<file path="config.mk">
export PLATFORM = ihp-sg13g2
export DESIGN_NAME = lsu
export DESIGN_NICKNAME = d
export VERILOG_FILES = /design/src/rtl/lsu.sv
export SDC_FILE = /design/constraint.sdc
export NUM_CORES = 1
export LEC_CHECK = 0
export BUFFER_PORTS_ARGS = -buffer_cell sg13g2_buf_2
export CELL_PAD_IN_SITES_DETAIL_PLACEMENT = 0
export CELL_PAD_IN_SITES_GLOBAL_PLACEMENT = 1
export CORE_MARGIN = 24
export CORE_UTILIZATION = 45
export DETAILED_ROUTE_END_ITERATION = 6
export PLACE_DENSITY = 0.78
export SLEW_MARGIN = 20
export SYNTH_ARGS = -nofsm -noshare
export SYNTH_HDL_FRONTEND = slang
export SYNTH_SLANG_ARGS = --single-unit
</file>
<file path="constraint.sdc">
create_clock -name clk -period 2.7 [get_ports clk]
set_input_delay 0.54 -clock clk [delete_from_list [all_inputs] [get_ports clk]]
set_output_delay 0.54 -clock clk [all_outputs]
set_load 0.02 [all_outputs]
</file>
<file path="src/rtl/lsu.sv">
// Load/store unit: one outstanding byte/halfword/word access, split into two
// word-aligned bus beats when misaligned, with sign/zero-extended load results.
module lsu #(
   parameter int DW = 32,
   parameter int AW = 32
) (
   input  logic          clk,
   input  logic          rst,
   input  logic          mem_req_i,
   input  logic          mem_we_i,
   input  logic [AW-1:0] mem_addr_i,
   input  logic [DW-1:0] mem_wdata_i,
   input  logic [2:0]    byte_sel_i,
   output logic [DW-1:0] rdata_o,
   output logic          done_o,
   output logic          hold_o,
   output logic          bus_req_o,
   output logic          bus_we_o,
   output logic [AW-1:0] bus_addr_o,
   output logic [3:0]    bus_be_o,
   output logic [DW-1:0] bus_wdata_o,
   input  logic          bus_gnt_i,
   input  logic          bus_rvalid_i,
   input  logic [DW-1:0] bus_rdata_i
);

   typedef enum logic [2:0] {IDLE, REQ0, WAIT0, REQ1, WAIT1, DONE} state_t;

   state_t        state;
   logic          we_q;
   logic          split_q;
   logic [1:0]    k_q;
   logic [2:0]    sel_q;
   logic [AW-1:0] addr_q;
   logic [3:0]    be1_q;
   logic [DW-1:0] wdata1_q;
   logic [DW-1:0] lo_q;

   logic [3:0]      mask_n;
   logic [7:0]      be_n;
   logic [2*DW-1:0] wdata_n;

   // Lane placement of the incoming request across a two-word window.
   always_comb begin
      // NOTE: every always_comb output gets a default first so no path can infer a latch.
      mask_n = 4'b1111;
      case (byte_sel_i)
         3'b000, 3'b100: mask_n = 4'b0001;
         3'b001, 3'b101: mask_n = 4'b0011;
         default:        mask_n = 4'b1111;
      endcase
      be_n    = {4'b0000, mask_n} << mem_addr_i[1:0];
      wdata_n = {{DW{1'b0}}, mem_wdata_i} << {mem_addr_i[1:0], 3'b000};
   end

   function automatic logic [DW-1:0] extend(input logic [2*DW-1:0] pair,
                                            input logic [1:0]      k,
                                            input logic [2:0]      sel);
      logic [2*DW-1:0] shifted;
      logic [DW-1:0]   raw;
      shifted = pair >> {k, 3'b000};
      raw     = shifted[DW-1:0];
      case (sel)
         3'b000:  extend = {{(DW-8){raw[7]}}, raw[7:0]};
         3'b100:  extend = {{(DW-8){1'b0}}, raw[7:0]};
         3'b001:  extend = {{(DW-16){raw[15]}}, raw[15:0]};
         3'b101:  extend = {{(DW-16){1'b0}}, raw[15:0]};
         default: extend = raw;
      endcase
   endfunction

   assign hold_o = (state == IDLE && mem_req_i) ||
                   state == REQ0 || state == WAIT0 || state == REQ1 || state == WAIT1;

   always_ff @(posedge clk) begin
      if (rst) begin
         state       <= IDLE;
         done_o      <= 1'b0;
         rdata_o     <= '0;
         bus_req_o   <= 1'b0;
         bus_we_o    <= 1'b0;
         bus_addr_o  <= '0;
         bus_be_o    <= '0;
         bus_wdata_o <= '0;
      // NOTE: the captured request/datapath registers are not reset; each is written at capture before it is read.
      end else begin
         done_o  <= 1'b0;
         rdata_o <= '0;
         // A beat's bus signals hold until granted, then drop unless a new beat is launched below.
         if (!bus_req_o || bus_gnt_i) begin
            bus_req_o   <= 1'b0;
            bus_we_o    <= 1'b0;
            bus_addr_o  <= '0;
            bus_be_o    <= '0;
            bus_wdata_o <= '0;
         end
         case (state)
            IDLE: if (mem_req_i) begin
               we_q        <= mem_we_i;
               k_q         <= mem_addr_i[1:0];
               sel_q       <= byte_sel_i;
               split_q     <= |be_n[7:4];
               addr_q      <= {mem_addr_i[AW-1:2], 2'b00};
               be1_q       <= be_n[7:4];
               wdata1_q    <= wdata_n[2*DW-1:DW];
               bus_req_o   <= 1'b1;
               bus_we_o    <= mem_we_i;
               bus_addr_o  <= {mem_addr_i[AW-1:2], 2'b00};
               bus_be_o    <= be_n[3:0];
               bus_wdata_o <= wdata_n[DW-1:0];
               state       <= REQ0;
            end
            REQ0: if (bus_gnt_i) begin
               if (we_q && split_q) begin
                  bus_req_o   <= 1'b1;
                  bus_we_o    <= 1'b1;
                  bus_addr_o  <= addr_q + AW'(4);
                  bus_be_o    <= be1_q;
                  bus_wdata_o <= wdata1_q;
                  state       <= REQ1;
               end else if (we_q) begin
                  done_o <= 1'b1;
                  state  <= DONE;
               end else begin
                  state <= WAIT0;
               end
            end
            WAIT0: if (bus_rvalid_i) begin
               lo_q <= bus_rdata_i;
               if (split_q) begin
                  bus_req_o   <= 1'b1;
                  bus_we_o    <= 1'b0;
                  bus_addr_o  <= addr_q + AW'(4);
                  bus_be_o    <= be1_q;
                  bus_wdata_o <= '0;
                  state       <= REQ1;
               end else begin
                  done_o  <= 1'b1;
                  rdata_o <= extend({{DW{1'b0}}, bus_rdata_i}, k_q, sel_q);
                  state   <= DONE;
               end
            end
            REQ1: if (bus_gnt_i) begin
               if (we_q) begin
                  done_o <= 1'b1;
                  state  <= DONE;
               end else begin
                  state <= WAIT1;
               end
            end
            WAIT1: if (bus_rvalid_i) begin
               done_o  <= 1'b1;
               rdata_o <= extend({bus_rdata_i, lo_q}, k_q, sel_q);
               state   <= DONE;
            end
            default: state <= IDLE;
         endcase
      end
   end

endmodule

</file>
==> flow_summary.yaml, run 1 <==
status:
  outcome: "finished, final reports clean"
placement:
  gp_congestion: 0.543
  hpwl_um: 38000
  placed_cells: 1539
  portBuffers: 208
floorplan:
  die_h_um: 259
  die_x_um: 259
  core_um2: 43900
  die_area_um2: 67300
  initial_core_util: 0.458
  io_pins: 209
  well_tap_count: 0
  placementRows: 55
timing:
  fin_tns_setup_ps: 0
  final.min_clock_period_ps: 1750
  fmax_mhz: 572
  drv_fanout: 0
  slew_violations: 0
  skew_ps: 17.6
  rsz0062_at_grt: "false"
  relSlewSlack: 0.773
  hold_viol_final: 0
  setup_viol: 0
  worstMarginPinSlew_ps: 569
  period_share: 0.647
global_route:
  grt_pass1_vias: 9712
  grt_pass1_wl_um: 70300
  globalRoute.totalOverflow: 0
  grt_antenna_before_repair: 0
  grt_use_total: 0.0889
  grt_max_degree: 9
setup_path:
  crit_type: "flip-flop to flip-flop"
  path_cells: "buf_1, nand3_1, nor4_1, buf_1, a22oi_1, a21oi_1"
  startpoint_type: "flip-flop"
  cp_common_cell: "buf_1"
  slowest_delay_ps: 490
  cp-startpoint: "state[0]$_SDFFE_PP0P_"
  crit_fanout: 8
  crit_slowest_cell: "nor4_1"
  worst_ep_required_time_ps: 2870
  cp.arrival_ps: 1920
  cp-end-kind: "flip-flop"
  r2r_start: "state[0]$_SDFFE_PP0P_"
route:
  first_pass_iters: 5
  wl_per_cell_um: 29.9
  drc: 0
  viasPerCell: 5.90
  drt_iter0_drc: 538
  drt-total-wl_um: 47100
  ant_nets: 0
  vias: 9289
cells_and_area:
  layout.nets: 1677
  nFillCells: 2381
  multi_input_area_um2: 9150
  seq_area_um2: 9850
  drive_gt1_frac: 0.163
  fin_cells: 1574
  area_growth_syn_to_layout_pct: 23.1
  diodes: 0
cts:
  cts_setup_buffers: 0
  cts_tree: "done"
  ctsResizeCount: 0
  clock_path_buffers: 3
  cts.clk_slew.worst_paths_ps: 30
  clock_latency_ps: 310
  cts_buffers: 31
  cts_root_buf: "buf_8"
  postCtsHoldBufs: 0
  cts.sinks: 201
  cts_max_level: 2
logic_synthesis:
  yosysWarningCount: 1
  syn_area_per_cell_um2: 18.0
  ys_types: 37
  synth_cells: 1119
  syn_area_um2: 20100
  synth-seq-cells: 201
  synth-seq-area-share: 0.489
min_path:
  hp-start: "bus_addr_o[1]$_SDFF_PP0_"
  hp-class: "flip-flop to flip-flop"
pwr:
  p_leak_nw: 1340
  peakVddDrop_uv: 8810
  power.density_nw_per_um2: 386
run:
  cap_violations: 0
## final cells by class
cell class	instances	share of cell area
flip-flops and latches	201	0.398
multi-input cells	789	0.370
repair buffers	325	0.111
tie cells	201	0.0589
clock buffers	34	0.0579
inverters	23	0.00505
clock inverters	1	0.000220
## state kept, by name, indices dropped and copies added (netlist names), 3 cells and up
name	flops
bus_be_o	4
wdata1_q	24
rdata_o	32
lo_q	32
addr_q	30
sel_q	3
state	3
bus_addr_o	32
bus_wdata_o	32
## kinds of logic (layout without fill, tap and decap cells)
logic type	after synthesis	count (layout)	synth area share
mux	134	134	0.147
other cells	1	201	0.000361
buf+inv	128	383	0.0556
xor+xnor	30	30	0.0216
flops	201	201	0.489
compound gates	309	309	0.152
simple gates	316	316	0.134
## synth_stat cells
master / number / area share
nand2b_1: 18 / 0.0081
mux2_2: 1 / 0.00099
or3_1: 2 / 0.0013
and4_2: 1 / 0.00081
xnor2_1: 21 / 0.015
xor2_1: 9 / 0.0065
buf_16: 1 / 0.0023
nor4_2: 2 / 0.0022
dfrbpq_1: 201 / 0.49
mux2_1: 107 / 0.096
nand4_1: 10 / 0.0054
or2_1: 3 / 0.0014
a22oi_1: 66 / 0.036
nor2_2: 2 / 0.0011
buf_8: 5 / 0.0059
o21ai_1: 106 / 0.048
a21oi_1: 105 / 0.047
nor4_1: 4 / 0.0022
buf_1: 58 / 0.021
nand2_1: 111 / 0.040
a221oi_1: 12 / 0.0087
nor2_1: 58 / 0.021
nor2b_1: 24 / 0.011
and3_1: 4 / 0.0025
nand3_1: 34 / 0.015
tiehi: 1 / 0.00036
buf_2: 34 / 0.015
a21oi_2: 2 / 0.0014
mux4_1: 26 / 0.049
nor3_2: 2 / 0.0016
and2_1: 21 / 0.0095
nor3_1: 12 / 0.0054
a21o_1: 18 / 0.011
buf_4: 7 / 0.0050
inv_1: 23 / 0.0062
and4_1: 6 / 0.0043
or4_1: 2 / 0.0014
## critical path, delay by kind of cell, from the launching register on
family	cells	cell delay (ps)
buffers and inverters	2	470
AND/OR/NAND/NOR	2	680
AO/OA/AOI/OAI	2	250
flip-flops	1	220
## where the power goes
part / total (W) / internal [W] / switching [W]
clock network: 0.00258 / 0.00169 / 0.000889
registers: 0.00506 / 0.00476 / 0.000298
logic: 0.00192 / 0.000953 / 0.000971
total: 0.00956 / 0.00740 / 0.00216
## cell usage in the layout, fill, tap and decap left out
cell,synthesis,routed
nor2b_1,24,24
or2_1,3,3
and4_1,6,6
o21ai_1,106,106
mux2_2,1,1
mux2_1,107,107
inv_1,23,24
dfrbpq_1,201,201
nand2_1,111,111
nand2b_1,18,18
nand4_1,10,10
mux4_1,26,26
a21o_1,18,18
or3_1,2,2
buf_8,5,5
a21oi_2,2,2
nor4_1,4,4
or4_1,2,2
nor2_1,58,58
nor4_2,2,2
nand3_1,34,34
nor3_1,12,12
and2_1,21,21
and3_1,4,4
and4_2,1,1
tiehi,1,201
buf_2,34,212
a22oi_1,66,66
a21oi_1,105,105
xnor2_1,21,21
a221oi_1,12,12
nor2_2,2,2
nor3_2,2,2
xor2_1,9,9
buf_16,1,29
buf_1,58,113
## metal layers
metal | vias up | routed length [um] | track usage
Metal5 | - | 0 | 0
Metal4 | 0 | 1050 | 0.00133
Metal3 | 160 | 21700 | 0.147
Metal2 | 4237 | 24300 | 0.213
Metal1 | 4892 | - | -
## per-stage QoR
stage	utilization	total power, W	worst slack [ps]	cell area (um2)	hold WS [ps]
after global routing	0.564	0.00994	789	24800	286
after floorplan	-	0.00651	1260	21600	262
after CTS	0.564	0.00958	964	24800	274
after global placement	0.531	0.00696	786	23300	266
after detailed placement	0.531	0.00699	757	23300	267
final	0.564	0.00956	952	24800	270
## final timing paths
check	to	slack [ps]	depth (start not counted)
max	bus_wdata_o[5]$_SDFF_PP0_	950	6
min	bus_addr_o[1]$_SDFF_PP0_	270	1
max reg2reg	bus_wdata_o[5]$_SDFF_PP0_	950	6
min reg2reg	bus_addr_o[1]$_SDFF_PP0_	270	1
Power figures use the tool's default switching activity.
==> inputs of run 2 (changes only) <==
Settings changed: CORE_UTILIZATION 45 to 42, PLACE_DENSITY 0.78 to 0.76.
Clock period 2.7 ns to 1.5 ns, I/O delays scaled along.
==> run 2 against run 1 <==
Net effect:
- clock-buffer cell count unchanged
- die area grew 5.8%
- power rose by 82%
- final area rose by 2.7%
- non-clock buffer count grew 51
- utilization is 2.5 points lower
- register-to-register slack got worse by 860 ps
- combinational power up 92%
- wire length is 3.1% higher
- largest cell class unchanged
- largest power group unchanged
==> flow_summary.yaml, run 2 (synthesized netlist as in run 1, its figures left out) <==
status:
  outcome: "finished, final reports clean"
min_path:
  hp-class: "input pin to flip-flop"
  hold_depth: 3
route:
  vias: 9548
  drc: 0
  drt_iter0_drc: 486
  drt-total-wl_um: 48500
  first_pass_iters: 4
  wl_per_cell_um: 29.8
  viasPerCell: 5.88
  ant_nets: 0
pwr:
  p_seq_frac: 0.522
  power.density_nw_per_um2: 686
  peakVddDrop_uv: 13400
  switchingPower_w: 0.00397
  swShare: 0.228
  internal_power_w: 0.0135
  totalPowerFinal_w: 0.0174
  pwr-share-comb: 0.211
  clock_power_share: 0.267
  p_leak_nw: 1500
global_route:
  grt_pass1_wl_um: 72700
  grt_use_total: 0.0872
  globalRoute.totalOverflow: 0
  grt_max_degree: 9
  grt_antenna_before_repair: 0
  grt_pass1_vias: 10100
timing:
  fin_tns_setup_ps: 0
  hold_viol_final: 0
  drv_fanout: 0
  worstMarginPinSlew_ps: 362
  relSlewSlack: 0.855
  skew_ps: 10.0
  period_share: 0.947
  setup_viol: 0
  rsz0062_at_grt: "true"
  final.min_clock_period_ps: 1420
  fin_worst_hold_slack_ps: 185
  slew_violations: 0
  fmax_mhz: 704
setup_path:
  r2r_setup_slack_ps: 90
  startpoint_type: "flip-flop"
  worst_ep_required_time_ps: 1200
  crit_end: "hold_o"
  reg2regPathDepth: 6
  crit_fanout: 7
  crit_type: "flip-flop to output port"
  cp-startpoint: "state[1]$_SDFFE_PP0P_"
  r2r_start: "state[1]$_SDFFE_PP0P_"
  timing.rr.end: "addr_q[12]$_DFFE_PP_"
  cp-end-kind: "output port"
  cp.arrival_ps: 1120
placement:
  gp_congestion: 0.553
  dpl_cell_area_um2: 24000
  portBuffers: 208
  hpwl_um: 39600
floorplan:
  core_um2: 47200
  die_h_um: 267
  io_pins: 209
  die_x_um: 267
  well_tap_count: 0
  die_area_um2: 71200
  placementRows: 57
  initial_core_util: 0.427
cts:
  cts_root_buf: "buf_8"
  cts_max_level: 2
  cts_tree: "done"
  cts_buffers: 31
  cts.sinks: 201
  clock_latency_ps: 310
  cts.clk_slew.worst_paths_ps: 30
  clock_path_buffers: 3
  cts_setup_buffers: 0
run:
  cap_violations: 0
cells_and_area:
  layout_commonest_cell: "buf_2"
  final_util: 0.539
  nFillCells: 2673
  final_area_um2: 25400
  seq_area_um2: 9850
  area_growth_syn_to_layout_pct: 26.4
  diodes: 0
  final_cell_mix: "buf_2 (247), dfrbpq_1 (201), tiehi (201), nand2_1 (111), buf_1 (111)"
  multi_input_area_um2: 9150
  drive_gt1_frac: 0.190
  layout.nets: 1728
## run 2: changes by cell type in the layout (fill, tap and decap cells not counted)
| cell | before | now |
|---|---|---|
| buf_1 | 113 | 111 |
| buf_2 | 212 | 247 |
| buf_4 | 0 | 6 |
| buf_8 | 5 | 17 |
## run 2: worst max-delay path: stages, from the launching register on
cell      delay (ps)
dfrbpq_1         200
buf_2            120
or2_1            140
and2_1            80
a21oi_1          130
buf_2            140
## run 2: metrics by stage
stage / setup WS, ps / instances
floorplan: 264 / 1319
global placement: 70.1 / 1590
detailed placement: 42.7 / 1590
CTS: 14.6 / 1625
global route: -4.90 / 1625
finish: 79.0 / 1625
## run 2: final cells by class
cell class | instances | area share
tie | 201 | 0.0573
clock buffer | 34 | 0.0563
multi-input combinational | 789 | 0.360
clock inverter | 1 | 0.000214
sequential | 201 | 0.387
inverter | 23 | 0.00492
timing repair buffer | 376 | 0.134
## run 2: what timing repair did
| action | 4_1_cts | 5_1_grt |
|---|---|---|
| gates resized for setup | 0 | 5 |
| setup endpoints to repair | 0 | 22 |
| hold buffers | 0 | 0 |
## run 2: routing by layer
layer / GRT usage / vias up / share of wire / routed length [um]
Metal2: 0.205 / 4423 / 0.52 / 25100
Metal1: - / 4995 / - / -
Metal5: 0 / - / 0.00027 / 13
Metal4: 0.000778 / 2 / 0.016 / 799
Metal3: 0.148 / 128 / 0.47 / 22600
## run 2: power groups by stage
stage,sequential [W],clock [W],combinational [W]
after floorplan,0.00902,0,0.00270
after CTS,0.00910,0.00471,0.00366
after detailed placement,0.00916,0,0.00364
final,0.00910,0.00466,0.00368
after global routing,0.00919,0.00491,0.00402
after global placement,0.00913,0,0.00360
## run 2: how the worst min path moves through the flow
stage	from	to	slack, ps
finish	mem_we_i	we_q$_DFFE_PP_	180
global route	mem_we_i	we_q$_DFFE_PP_	150
CTS	mem_addr_i[8]	bus_addr_o[8]$_SDFF_PP0_	160
detailed placement	be1_q[1]$_DFFE_PP_	be1_q[1]$_DFFE_PP_	280
global placement	bus_addr_o[0]$_SDFF_PP0_	bus_addr_o[0]$_SDFF_PP0_	260
floorplan	wdata1_q[16]$_SDFFCE_PN0P_	wdata1_q[16]$_SDFFCE_PN0P_	260
==> inputs of run 3 (changes only) <==
==> constraint.sdc (replaced) <==
create_clock -name clk -period 1.5 [get_ports clk]
set_input_delay 0.225 -clock clk [delete_from_list [all_inputs] [get_ports clk]]
set_output_delay 0.225 -clock clk [all_outputs]
set_load 0.02 [all_outputs]
==> run 3 against run 2 <==
Net effect:
- final area shrank 0.92%
- global-route usage is essentially flat
- critical path depth grew 1
- sequential share of layout area grew 0.37 points
- first-iteration DRC count grew 1.2%
- clock skew grew 3.8 ps
- clock-buffer cell count is the same
- utilization shrank 0.50 points
- hold slack lost 68 ps
- power shrank 0.42%
- sequential power is essentially flat
==> flow_summary.yaml, run 3 (synthesized netlist as in run 1, its figures left out) <==
pwr:
  peakVddDrop_uv: 11800
  power.density_nw_per_um2: 689
  p_leak_nw: 1500
  totalPowerFinal_w: 0.0174
cts:
  clock_path_buffers: 3
  clock_latency_ps: 310
  cts.sinks: 201
  cts.clk_slew.worst_paths_ps: 30
  ctsResizeCount: 0
  cts_buffers: 31
  cts_max_level: 2
  cts_tree: "done"
  cts_root_buf: "buf_8"
  postCtsHoldBufs: 0
  cts_setup_buffers: 0
timing:
  fmax_mhz: 724
  hold_viol_final: 0
  fin_tns_setup_ps: 0
  setup_ws_ps: 119
  period_share: 0.921
  final.min_clock_period_ps: 1380
  rsz0062_at_grt: "false"
  relSlewSlack: 0.831
  skew_ps: 13.9
  slew_violations: 0
  setup_viol: 0
  worstMarginPinSlew_ps: 423
  drv_fanout: 0
route:
  wl_per_cell_um: 29.9
  wl_metal4_um: 889
  drc: 0
  vias: 9373
  drt_iter0_drc: 492
  wl_metal3_um: 22600
  wl_metal2_um: 24800
  drt-total-wl_um: 48300
  ant_nets: 0
  first_pass_iters: 4
  viasPerCell: 5.80
setup_path:
  crit_type: "flip-flop to flip-flop"
  reg2regPathDepth: 6
  worst_ep_required_time_ps: 1690
  cp-end-kind: "flip-flop"
  startpoint_type: "flip-flop"
  crit_fanout: 8
  cp.arrival_ps: 1570
cells_and_area:
  diodes: 0
  layout_commonest_cell: "buf_2"
  drive_gt1_frac: 0.179
  layout.nets: 1718
  final_util: 0.534
  final_cell_mix: "buf_2 (234), tiehi (201), dfrbpq_1 (200), buf_1 (124), nand2_1 (110)"
  area_growth_syn_to_layout_pct: 25.2
min_path:
  hold_depth: 3
  hp-class: "input pin to flip-flop"
global_route:
  grt_max_degree: 9
  globalRoute.totalOverflow: 0
  grt_util_metal4: 0
  grt_pass1_wl_um: 72000
  grt_pass1_vias: 9810
  grt_antenna_before_repair: 0
  grt_use_total: 0.0869
  use_metal2: 0.207
  busiest_layer: "Metal2"
  grt_util_metal3: 0.147
placement:
  pre_cts_slack_ps: 96.3
  hpwl_um: 39200
  portBuffers: 208
  gp_congestion: 0.551
run:
  cap_violations: 0
floorplan:
  initial_core_util: 0.427
  io_pins: 209
  die_area_um2: 71200
  placementRows: 57
  well_tap_count: 0
  die_h_um: 267
  core_um2: 47200
  die_x_um: 267
status:
  outcome: "finished, final reports clean"
[run 3: cell types whose count changed in the layout (fill, tap and decap cells not counted)]
cell and delta:
buf_1 +13, buf_2 -13, buf_8 -8, buf_4 -2, and4_1 -1, and4_2 +1
dfrbpq_1 -1, dfrbpq_2 +1, nand2_1 -1, nand2_2 +1
[run 3: layout make-up]
type,count,area (um2)
Clock buffer,34,1430
Clock inverter,1,5.44
Fill cell,2689,22000
Inverter,23,125
Multi-Input combinational cell,789,9160
Sequential cell,201,9850
Tie cell,201,1460
Timing Repair Buffer,366,3180
[run 3: path summary, 6_finish.rpt]
check                                     to                startpoint  slack [ps]
hold reg to reg     bus_addr_o[0]$_SDFF_PP0_  bus_addr_o[0]$_SDFF_PP0_         270
setup / recovery      rdata_o[13]$_SDFF_PP0_          k_q[0]$_DFFE_PP_         120
setup reg to reg      rdata_o[13]$_SDFF_PP0_          k_q[0]$_DFFE_PP_         120
hold / removal    wdata1_q[18]$_SDFFCE_PN0P_           mem_wdata_i[26]         120
[run 3: stage by stage]
| stage | hold slack (ps) | cells | cell area (um2) |
|---|---|---|---|
| floorplan | 262 | 1319 | 21600 |
| global placement | 268 | 1580 | 23800 |
| detailed placement | 269 | 1580 | 23800 |
| CTS | 92.6 | 1615 | 25200 |
| global route | 91.0 | 1615 | 25200 |
| finish | 116 | 1615 | 25200 |
[run 3: where the power goes]
part / internal [W] / switching, W
logic: 0.00180 / 0.00180
registers: 0.00857 / 0.000532
clock network: 0.00304 / 0.00163
total: 0.0134 / 0.00396
[run 3: per-layer routing]
layer / part of all wire / vias up
Metal5: 0 / -
Metal4: 0.018 / 0
Metal3: 0.47 / 160
Metal2: 0.51 / 4241
Metal1: - / 4972
[run 3: worst max-delay path, cell delays in order (launching register included)]
cell and delay, ps:
dfrbpq_1 260, buf_1 210, buf_1 190, buf_1 180, mux4_1 260, a21oi_1 90
o21ai_1 70
